File: src/rtl/pipeline_processor.sv
`default_nettype none
// ============================================================================
// Module   : pipeline_processor
// Purpose  : Four-stage in-order 8-bit pipelined processor (IF, ID, EX, WB).
//            It runs a fixed 16-word built-in program from an internal ROM
//            against an 8 x 8-bit register file. Write-back activity is
//            exposed on debug outputs.
// Ports    : clk     - system clock, rising-edge active
//            reset   - asynchronous reset, active low
//            pc      - current fetch address
//            wb_en   - EX/WB holds a register-writing instruction (rd != 0)
//            wb_addr - destination register of the EX/WB instruction
//            wb_data - result held in the EX/WB stage
// Options  : PIPE_FORWARD_EN - when defined, the EX/WB result is bypassed
//            into EX operands. When undefined, distance-1 dependences read
//            stale register values.
// Revision : 1.0 - initial release
// ============================================================================
module pipeline_processor (
    input  logic       clk,
    input  logic       reset,
    output logic [3:0] pc,
    output logic       wb_en,
    output logic [2:0] wb_addr,
    output logic [7:0] wb_data
);

    localparam logic [3:0] c_OP_ADD  = 4'd1;
    localparam logic [3:0] c_OP_SUB  = 4'd2;
    localparam logic [3:0] c_OP_AND  = 4'd3;
    localparam logic [3:0] c_OP_OR   = 4'd4;
    localparam logic [3:0] c_OP_XOR  = 4'd5;
    localparam logic [3:0] c_OP_LI   = 4'd6;
    localparam logic [3:0] c_OP_ADDI = 4'd7;

    // Pipeline state
    logic [3:0]  r_pc;
    logic [15:0] r_ifid_instr;

    logic [3:0]  r_idex_op;
    logic [2:0]  r_idex_rd;
    logic [7:0]  r_idex_a;
    logic [7:0]  r_idex_b;
    logic [7:0]  r_idex_imm8;
`ifdef PIPE_FORWARD_EN
    logic [2:0]  r_idex_rs1;
    logic [2:0]  r_idex_rs2;
`endif

    logic        r_exwb_en;
    logic [2:0]  r_exwb_rd;
    logic [7:0]  r_exwb_data;

    logic [7:0]  r_regs [8];

    // Combinational signals
    logic [15:0] w_rom_instr;
    logic [2:0]  w_id_rs1;
    logic [2:0]  w_id_rs2;
    logic [7:0]  w_id_a;
    logic [7:0]  w_id_b;
    logic [7:0]  w_ex_a;
    logic [7:0]  w_ex_b;
    logic [7:0]  w_ex_result;
    logic        w_ex_wr;

    // ------------------------------------------------------------------
    // Instruction ROM: addresses 6..15 hold NOP (all zeros).
    // LI uses bits [8:0] as immediate field, so bit 8 is encoded as 0.
    // ------------------------------------------------------------------
    always_comb begin
        w_rom_instr = 16'h0000;
        case (r_pc)
            4'd0:    w_rom_instr = {c_OP_LI,  3'd1, 9'd5};               // LI  r1,5
            4'd1:    w_rom_instr = {c_OP_LI,  3'd2, 9'd3};               // LI  r2,3
            4'd2:    w_rom_instr = {c_OP_ADD, 3'd3, 3'd1, 3'd2, 3'd0};   // ADD r3,r1,r2
            4'd3:    w_rom_instr = {c_OP_SUB, 3'd4, 3'd3, 3'd1, 3'd0};   // SUB r4,r3,r1
            4'd4:    w_rom_instr = {c_OP_AND, 3'd5, 3'd3, 3'd4, 3'd0};   // AND r5,r3,r4
            4'd5:    w_rom_instr = {c_OP_OR,  3'd6, 3'd3, 3'd4, 3'd0};   // OR  r6,r3,r4
            default: w_rom_instr = 16'h0000;
        endcase
    end

    // ------------------------------------------------------------------
    // Decode / register read. r0 reads zero; a register being written by
    // EX/WB in this same cycle is taken from EX/WB (write-through), which
    // covers distance-2 dependences.
    // ------------------------------------------------------------------
    assign w_id_rs1 = r_ifid_instr[8:6];
    assign w_id_rs2 = r_ifid_instr[5:3];

    always_comb begin
        w_id_a = r_regs[w_id_rs1];
        if (w_id_rs1 == 3'd0) begin
            w_id_a = 8'h00;
        end else if (r_exwb_en && (r_exwb_rd == w_id_rs1)) begin
            w_id_a = r_exwb_data;
        end
    end

    always_comb begin
        w_id_b = r_regs[w_id_rs2];
        if (w_id_rs2 == 3'd0) begin
            w_id_b = 8'h00;
        end else if (r_exwb_en && (r_exwb_rd == w_id_rs2)) begin
            w_id_b = r_exwb_data;
        end
    end

    // ------------------------------------------------------------------
    // Execute. r_exwb_en already implies rd != 0, so the bypass never
    // substitutes a value for r0.
    // ------------------------------------------------------------------
    always_comb begin
        w_ex_a = r_idex_a;
        w_ex_b = r_idex_b;
`ifdef PIPE_FORWARD_EN
        if (r_exwb_en && (r_exwb_rd == r_idex_rs1)) begin
            w_ex_a = r_exwb_data;
        end
        if (r_exwb_en && (r_exwb_rd == r_idex_rs2)) begin
            w_ex_b = r_exwb_data;
        end
`endif
    end

    always_comb begin
        w_ex_result = 8'h00;
        w_ex_wr     = 1'b0;
        case (r_idex_op)
            c_OP_ADD:  begin w_ex_result = w_ex_a + w_ex_b;  w_ex_wr = 1'b1; end
            c_OP_SUB:  begin w_ex_result = w_ex_a - w_ex_b;  w_ex_wr = 1'b1; end
            c_OP_AND:  begin w_ex_result = w_ex_a & w_ex_b;  w_ex_wr = 1'b1; end
            c_OP_OR:   begin w_ex_result = w_ex_a | w_ex_b;  w_ex_wr = 1'b1; end
            c_OP_XOR:  begin w_ex_result = w_ex_a ^ w_ex_b;  w_ex_wr = 1'b1; end
            c_OP_LI:   begin w_ex_result = r_idex_imm8;      w_ex_wr = 1'b1; end
            c_OP_ADDI: begin
                w_ex_result = w_ex_a + {2'b00, r_idex_imm8[5:0]};
                w_ex_wr     = 1'b1;
            end
            default:   begin w_ex_result = 8'h00;            w_ex_wr = 1'b0; end
        endcase
        // Writes to r0 are discarded and never flagged.
        if (r_idex_rd == 3'd0) begin
            w_ex_wr = 1'b0;
        end
    end

    // ------------------------------------------------------------------
    // Pipeline registers and register file.
    // ------------------------------------------------------------------
    always_ff @(posedge clk or negedge reset) begin
        if (!reset) begin
            r_pc         <= 4'd0;
            r_ifid_instr <= 16'h0000;
            r_idex_op    <= 4'd0;
            r_idex_rd    <= 3'd0;
            r_idex_a     <= 8'h00;
            r_idex_b     <= 8'h00;
            r_idex_imm8  <= 8'h00;
`ifdef PIPE_FORWARD_EN
            r_idex_rs1   <= 3'd0;
            r_idex_rs2   <= 3'd0;
`endif
            r_exwb_en    <= 1'b0;
            r_exwb_rd    <= 3'd0;
            r_exwb_data  <= 8'h00;
            for (int i = 0; i < 8; i++) begin
                r_regs[i] <= 8'h00;
            end
        end else begin
            r_pc         <= r_pc + 4'd1;
            r_ifid_instr <= w_rom_instr;

            r_idex_op    <= r_ifid_instr[15:12];
            r_idex_rd    <= r_ifid_instr[11:9];
            r_idex_a     <= w_id_a;
            r_idex_b     <= w_id_b;
            r_idex_imm8  <= r_ifid_instr[7:0];
`ifdef PIPE_FORWARD_EN
            r_idex_rs1   <= w_id_rs1;
            r_idex_rs2   <= w_id_rs2;
`endif

            r_exwb_en    <= w_ex_wr;
            r_exwb_rd    <= r_idex_rd;
            r_exwb_data  <= w_ex_result;

            if (r_exwb_en) begin
                r_regs[r_exwb_rd] <= r_exwb_data;
            end
        end
    end

    assign pc      = r_pc;
    assign wb_en   = r_exwb_en;
    assign wb_addr = r_exwb_rd;
    assign wb_data = r_exwb_data;

endmodule
`default_nettype wire

File: config.mk
export PLATFORM = asap7
export DESIGN_NAME = pipeline_processor
export DESIGN_NICKNAME = d
export VERILOG_FILES = /design/src/rtl/pipeline_processor.sv
export SDC_FILE = /design/constraint.sdc
export NUM_CORES = 1
export LEC_CHECK = 0
export ABC_AREA = 1
export BUFFER_PORTS_ARGS = -buffer_cell BUFx2_ASAP7_75t_R
export CORE_MARGIN = 2
export CORE_UTILIZATION = 30
export CORNER = BC
export DETAILED_ROUTE_END_ITERATION = 7
export HOLD_SLACK_MARGIN = 2.0
export PLACE_DENSITY = 0.58
export SYNTH_ARGS = -nofsm -noshare
export SYNTH_HDL_FRONTEND = slang
export SYNTH_SLANG_ARGS = --single-unit
export TNS_END_PERCENT = 30
File: constraint.sdc
# times in ps, capacitances in fF
create_clock -name clk -period 260 [get_ports clk]
set_input_delay 13 -clock clk [delete_from_list [all_inputs] [get_ports clk]]
set_output_delay 13 -clock clk [all_outputs]
set_load 10 [all_outputs]
==> qor.txt, run 1 <==
GLOBAL ROUTING
----------------------------------------------------------------------------------------------------
Global routing usage summed across all routing layers                                        0.05374
Pin count of the biggest net entering global routing                                              49
Number of global-route vias before repair                                                       6164
Remaining Overflow, GRT                                                                            0
First-pass GRT wire length                                                              3422 microns

FINISH
----------------------------------------------------------------------------------------------------
Most frequent cells in the layout                                                       DFFASRHQNx1, TIEHIx1, AO21x1, NOR2x1, INVx1
Relative area change from synthesis to final layout                                           15.02%
Antenna cells                                                                                      0
Fill count                                                                                      1634
Nets                                                                                             887
Fraction of final layout cells with drive strength greater than 1                             0.1933

DETAILED ROUTING
----------------------------------------------------------------------------------------------------
M3 wire length                                                                          1096 microns
Post-detailed-route count of antenna-violating nets                                                0
Number of remaining DRC errors                                                                     0
Via count                                                                                       7021
Detailed-route wire length                                                              2220 microns
Drt pass-1 iters                                                                                   4
Drt first-iter violations                                                                        140
Via density per instance                                                                       6.810
Wire length per cell after detailed routing                                             2.153 microns
M4 Wirelength                                                                            171 microns
M2 routed wirelength after detailed routing                                              876 microns

STA
----------------------------------------------------------------------------------------------------
Layout Skew                                                                                 4.457 ps
Final Hold Fails                                                                                   0
Worst hold-check slack                                                                      2.891 ps
Final critical delay including setup and external delays                                    249.7 ps
Max Transition Viols Final                                                                         0
RSZ-0062 raised after global routing                                                           false
Peak Freq                                                                                  4.005 GHz
Slew headroom                                                                                 0.5259
Final sum of negative setup slack                                                               0 ps
Ratio of final minimum period to clock period                                                 0.9603
Final Setup Violations                                                                             0
Measured slew at the worst slew-check pin                                                   151.7 ps

FLOORPLANNING
----------------------------------------------------------------------------------------------------
X dimension of the die                                                                  22.55 microns
Placeable core region                                                                    339.1 sq um
Starting utilization of the core area                                                         0.3043
Floorplan die area                                                                       508.3 sq um
I/O pins                                                                                          18
Standard-cell row count                                                                           68
Die Y-Extent                                                                            22.55 microns

LOGIC SYNTHESIS
----------------------------------------------------------------------------------------------------
Leading cell types by total area after synthesis                                        DFFASRHQNx1, AO21x1, NOR2x1
Total of flip-flops plus latches after synthesis                                                 122
Share of flip-flops with an asynchronous set or reset after synthesis                          1.000
Cell area after technology mapping                                                       103.2 sq um
Cell count after synthesis                                                                       737
Sequential area share after synthesis                                                         0.4482
Syn avg cell area                                                                       0.1400 sq um
Flip-flop cell with the highest count after synthesis                                    DFFASRHQNx1
Share of the synthesized area in the top cell type                                            0.4482
Number of warnings issued by yosys                                                                 1
Count of different cell masters after synthesis                                                   38
Yosys top cell by area                                                                   DFFASRHQNx1

PLACEMENT
----------------------------------------------------------------------------------------------------
Quantity of I/O buffers inserted on ports                                                         17
DP Wirelength                                                                           1572 microns
Global placer's final weighted congestion                                                     0.5890

POWER
----------------------------------------------------------------------------------------------------
Total net switching power                                                                   319.9 uW
Flop pwr share                                                                                 0.334
Worst voltage drop across the vdd grid                                                      4.543 mV
Clock power share                                                                              0.639
Power density normalized to cell area                                                   10490 nW/um^2
Design internal power                                                                       924.8 uW
Part of the power in combinational logic                                                       0.027
Cell leakage power                                                                        0.06634 uW
Sw Share                                                                                      0.2570

WORST SETUP PATH
----------------------------------------------------------------------------------------------------
CP required                                                                                   306 ps
Worst setup EP type                                                                             flop
Arrival time at the worst endpoint                                                            296 ps
Type of element launching the critical path                                                     flop
Critical path class                                                                     flop to flop
Crit-path max FO                                                                                  12

CLOCK NETWORK
----------------------------------------------------------------------------------------------------
Total CTS buffers                                                                                 17
Clock buffer depth                                                                                 2
Clock insertion delay at the later pin of the skew report                                      63 ps
Root Buffer                                                                                    BUFx4
CTS tree                                                                                        done
Number of levels the H-tree was split into                                                         4
Clock sink count                                                                                 122
Clock-pin slew reported for the worst setup and hold paths after clock tree synthesis          10 ps

OUTCOME
----------------------------------------------------------------------------------------------------
Result of the run                                                                       finished, final reports clean

RUN
----------------------------------------------------------------------------------------------------
Max-cap check violation count                                                                      0

MIN PATH
----------------------------------------------------------------------------------------------------
HP Class                                                                                primary input to asynchronous set/reset pin

synth_stat cells, types with 3 or more instances:
master	number
AND2x2	13
AND3x1	19
AO21x1	115
AO22x1	5
AO32x1	18
AOI21x1	24
AOI221x1	8
BUFx2	40
BUFx6f	4
DFFASRHQNx1	122
INVx1	83
NAND2x1	67
NAND2x2	7
NAND3x1	3
NOR2x1	86
NOR2x2	4
NOR3x1	4
OA211x2	8
OA21x2	38
OAI21x1	34
OR5x1	5
XNOR2x2	5
XOR2x2	7
state kept, by name, indices dropped and copies added, names as in the netlist:
| signal | count |
|---|---|
| wb_en | 1 |
| wb_addr | 3 |
| r_idex_imm8 | 8 |
| pc | 4 |
| r_ifid_instr | 13 |
| r_idex_op | 3 |
| r_idex_b | 8 |
| wb_data | 8 |
| r_idex_rd | 2 |
| r_idex_a | 8 |
| r_regs | 64 |
cells by family after synthesis:
| kind of cell | share of synthesized area |
|---|---|
| xor+xnor | 0.02035 |
| buf+inv | 0.07433 |
| fa+ha+maj | 0.001978 |
| compound gates | 0.2551 |
| other cells | 0.0004239 |
| flops | 0.4482 |
| simple gates | 0.1997 |
worst max-delay path, cell delays in order, from the launching register on:
cell and delay, ps:
DFFASRHQNx1 42, BUFx6f 18, INVx5 11, OAI21x1 18
BUFx3 18, AOI21x1 9, NOR2x1 10, NAND2x1 15
XOR2x2 33, NAND2x2 8, NOR2x2 12, INVx4 8
NAND2x1 11, AOI21x1 9, OAI21x1 10
path summary, 6_finish.rpt:
| check | startpoint | end | slack [ps] | cells after the start |
|---|---|---|---|---|
| max in group asynchronous | reset | r_ifid_instr[3] | 192 | 5 |
| max reg2reg | r_idex_op[2] | wb_data[7] | 10 | 14 |
| min in group clk | r_ifid_instr[1] | r_idex_imm8[1] | 30 | 1 |
| min | reset | r_idex_imm8[2] | 3 | 5 |
| max | r_idex_op[2] | wb_data[7] | 10 | 14 |
| min reg2reg | r_ifid_instr[1] | r_idex_imm8[1] | 30 | 1 |
metal layers:
| layer | track usage | part of all wire | vias up |
|---|---|---|---|
| M3 | 0.1062 | 0.49 | 344 |
| M5 | 0.01725 | 0.033 | 2 |
| M2 | 0.1251 | 0.39 | 4004 |
| M7 | 0 | 0 | - |
| M1 | - | - | 2621 |
| M6 | 0 | 0 | 0 |
| M4 | 0.01323 | 0.077 | 50 |
what timing repair did:
action / CTS / global route
endpoints found under the setup margin: 1 / 4
hold endpoints to repair: 42 / 0
hold buffers: 4 / 0
gates resized for setup: 0 / 3
setup buffers: 1 / 9
pin swaps: 0 / 5
power groups by stage:
stage	clock network, uW	logic [uW]	registers [uW]
after detailed placement	0	32.5	425
after floorplan	0	16.2	425
after CTS	806	33.8	416
after global placement	0	32.5	425
final	795	34.1	416
after global routing	831	37.2	415
stage by stage:
| step | power, uW | setup WS [ps] | cell area, sq um | cells | utilization |
|---|---|---|---|---|---|
| after detailed placement | 457.1 | 0.7459 | 112.1 | 987 | 0.3308 |
| final | 1245 | 10.31 | 118.7 | 1031 | 0.3500 |
| after global placement | 457.1 | 5.957 | 112.1 | 987 | 0.3308 |
| after floorplan | 440.8 | 14.69 | 108.5 | 858 | - |
| after global routing | 1283 | 1.193 | 118.7 | 1031 | 0.3500 |
| after CTS | 1255 | 3.690 | 117.7 | 1022 | 0.3471 |
layout make-up:
class                   instances  area [sq um]  area share
flip-flops and latches        122         46.25      0.3897
tie cells                     122         5.336     0.04496
clock buffers                  25         4.724     0.03980
inverters                      87         3.980     0.03354
clock inverters                 5        0.3937    0.003317
well taps                     136         3.966     0.03342
multi-input cells             481         49.22      0.4147
repair buffers                 53         4.811     0.04054
Power figures use the tool's default switching activity.
==> run 2: changes to the inputs <==
BUFFER_PORTS_ARGS = not set   (was -buffer_cell BUFx2_ASAP7_75t_R)
DONT_BUFFER_PORTS = 1   (was not set)
PLACE_DENSITY = 0.59   (was 0.58)
clock period = 204 ps   (was 260 ps; I/O delays follow)
==> qor.txt, run 2 (same netlist as run 1, synthesis figures left out) <==
STA
----------------------------------------------------------------------------------------------------
Final sum of negative setup slack                                                          -182.9 ps
Max Transition Viols Final                                                                         0
Final Hold Fails                                                                                   0
Slew headroom                                                                                 0.2637
Layout Skew                                                                                 4.957 ps
Peak Freq                                                                                  4.201 GHz
Final critical delay including setup and external delays                                    238.0 ps
Measured slew at the worst slew-check pin                                                   235.6 ps
Ratio of final minimum period to clock period                                                  1.167
RSZ-0062 raised after global routing                                                            true
Final Setup Violations                                                                             8
Slack of the critical path                                                                 -34.01 ps

POWER
----------------------------------------------------------------------------------------------------
Worst voltage drop across the vdd grid                                                      5.313 mV
Cell leakage power                                                                        0.07581 uW
Power density normalized to cell area                                                   12860 nW/um^2
Overall Power                                                                                1608 uW

DETAILED ROUTING
----------------------------------------------------------------------------------------------------
Via density per instance                                                                       6.604
Via count                                                                                       7231
M2 routed wirelength after detailed routing                                              904 microns
Detailed-route wire length                                                              2220 microns
Wire length per cell after detailed routing                                             2.027 microns
Number of remaining DRC errors                                                                     0
Post-detailed-route count of antenna-violating nets                                                0
M3 wire length                                                                          1145 microns
Drt pass-1 iters                                                                                   4
M4 Wirelength                                                                            138 microns
Drt first-iter violations                                                                        180

GLOBAL ROUTING
----------------------------------------------------------------------------------------------------
First-pass GRT wire length                                                              3449 microns
M4 global-route usage                                                                        0.01384
Number of global-route vias before repair                                                       6462
Global routing usage summed across all routing layers                                        0.05332
M3 layer usage reported by global route                                                       0.1112
GR Layer Usage M2                                                                             0.1223
Busiest metal layer after global routing                                                          M2
Pin count of the biggest net entering global routing                                             123
Remaining Overflow, GRT                                                                            0

WORST SETUP PATH
----------------------------------------------------------------------------------------------------
Max incr delay on CP                                                                           42 ps
CP Cell Sequence                                                                        BUFx6f > NOR2x2 > NAND2x2 > NAND2x1 > BUFx3 > NAND2x1 > AOI21x1 > OAI21x1 > OAI21x1 > NOR2x2 > INVx4 > NAND2x2 > AND2x4 > OAI21x1
Largest delay share family, worst path                                                  simple AND/OR/NAND/NOR gates
CP required                                                                                   251 ps
Arrival time at the worst endpoint                                                            285 ps
Critical path class                                                                     flop to flop
Cell at the slowest stage of the critical path                                           DFFASRHQNx1
Worst setup EP type                                                                             flop
Sum of buffers and inverters on the critical path                                                  3
Most frequent cell on the critical path                                                      OAI21x1
Crit-path max FO                                                                                   7
Type of element launching the critical path                                                     flop

FLOORPLANNING
----------------------------------------------------------------------------------------------------
X dimension of the die                                                                  22.55 microns
I/O pins                                                                                          18
Floorplan die area                                                                       508.3 sq um
Starting utilization of the core area                                                         0.3043
Die Y-Extent                                                                            22.55 microns
Standard-cell row count                                                                           68
Placeable core region                                                                    339.1 sq um

FINISH
----------------------------------------------------------------------------------------------------
Most frequent cells in the layout                                                       DFFASRHQNx1, TIEHIx1, AO21x1, BUFx3, NOR2x1
Final std cells w/o fill                                                                        1095
Nets                                                                                             949
Reg with most FFs                                                                             r_regs
Biggest regs                                                                            r_regs: 64 flops, r_ifid_instr: 13 flops
Flip-flop count of the largest register, all copies and words added                               64
Fraction of final layout cells with drive strength greater than 1                             0.2544
Relative area change from synthesis to final layout                                           21.24%
Antenna cells                                                                                      0

CLOCK NETWORK
----------------------------------------------------------------------------------------------------
CTS tree                                                                                        done
Number of levels the H-tree was split into                                                         4
Clock-pin slew reported for the worst setup and hold paths after clock tree synthesis          11 ps
Total CTS buffers                                                                                 17
Root Buffer                                                                                    BUFx4
Clock buffer depth                                                                                 2
Clock insertion delay at the later pin of the skew report                                      64 ps
Clock sink count                                                                                 122

PLACEMENT
----------------------------------------------------------------------------------------------------
Global placer's final weighted congestion                                                     0.5563
Quantity of I/O buffers inserted on ports                                                          0
Instance count after placement with tap cells included                                          1046
Pre-CTS setup slack                                                                        -32.06 ps
DP Wirelength                                                                           1616 microns

RUN
----------------------------------------------------------------------------------------------------
Max-cap check violation count                                                                      0

MIN PATH
----------------------------------------------------------------------------------------------------
HP Class                                                                                primary input to asynchronous set/reset pin

OUTCOME
----------------------------------------------------------------------------------------------------
Result of the run                                                                       complete, but fails checks
Violations in the final reports                                                         negative setup slack

## run 2: cell count changes in the layout (fill, tap and decap cells not counted), sizes merged
| cell | before | now |
|---|---|---|
| BUF | 78 | 137 |
| INV | 92 | 97 |
## run 2: stage by stage
| stage | hold WS [ps] | area (sq um) | utilization |
|---|---|---|---|
| after floorplan | -6.704 | 108.6 | - |
| after global placement | 2.365 | 118.1 | 0.3483 |
| after detailed placement | 1.698 | 118.1 | 0.3483 |
| after CTS | 3.225 | 124.6 | 0.3674 |
| after global routing | 6.205 | 125.1 | 0.3689 |
| final | 2.627 | 125.1 | 0.3689 |
## run 2: worst paths after layout
path	from	end	slack, ps	cells after the start
hold / removal	reset	r_regs[6]	3	5
max in group asynchronous	reset	r_regs[33]	120	5
hold reg to reg	r_ifid_instr[12]	r_idex_op[0]	29	1
setup reg to reg	r_idex_op[1]	wb_data[5]	-34	14
setup / recovery	r_idex_op[1]	wb_data[5]	-34	14
min in group clk	r_ifid_instr[12]	r_idex_op[0]	29	1
## run 2: final cells by class
class / instances / area (sq um)
clock buffers: 22 / 4.359
repair buffers: 115 / 10.95
fillers: 1626 / 214.0
well taps: 136 / 3.966
flip-flops and latches: 122 / 46.25
multi-input cells: 481 / 49.22
inverters: 87 / 4.082
clock inverters: 10 / 0.9331
tie cells: 122 / 5.336
## run 2: worst reg2reg max path, stage by stage (launching register included)
cell	delay [ps]
DFFASRHQNx1	42
BUFx6f	19
NOR2x2	12
NAND2x2	15
NAND2x1	16
BUFx3	15
NAND2x1	8
AOI21x1	11
OAI21x1	10
OAI21x1	16
NOR2x2	16
INVx4	9
NAND2x2	8
AND2x4	15
OAI21x1	8
## run 2: report_power, final
group	switching, uW	total, uW	internal [uW]	leakage (uW)
combinational	38.9	42.2	3.27	0.0583
sequential	0	530	529	0.0127
clock	409	1040	627	0.00484
total	448	1610	1160	0.0758
## run 2: timing repair
| action | in CTS | in global routing |
|---|---|---|
| setup buffers | 7 | 5 |
| setup endpoints to repair | 8 | 8 |
| pin swaps | 8 | 10 |
| hold buffers | 4 | 1 |
| endpoints found under the hold margin | 122 | 7 |
## run 2: metal layers
layer  part of all wire  vias to the layer above
M5                0.014                        0
M3                 0.52                      305
M7                    0                        -
M1                    -                     2747
M4                0.062                       32
M6                    0                        0
M2                 0.41                     4147
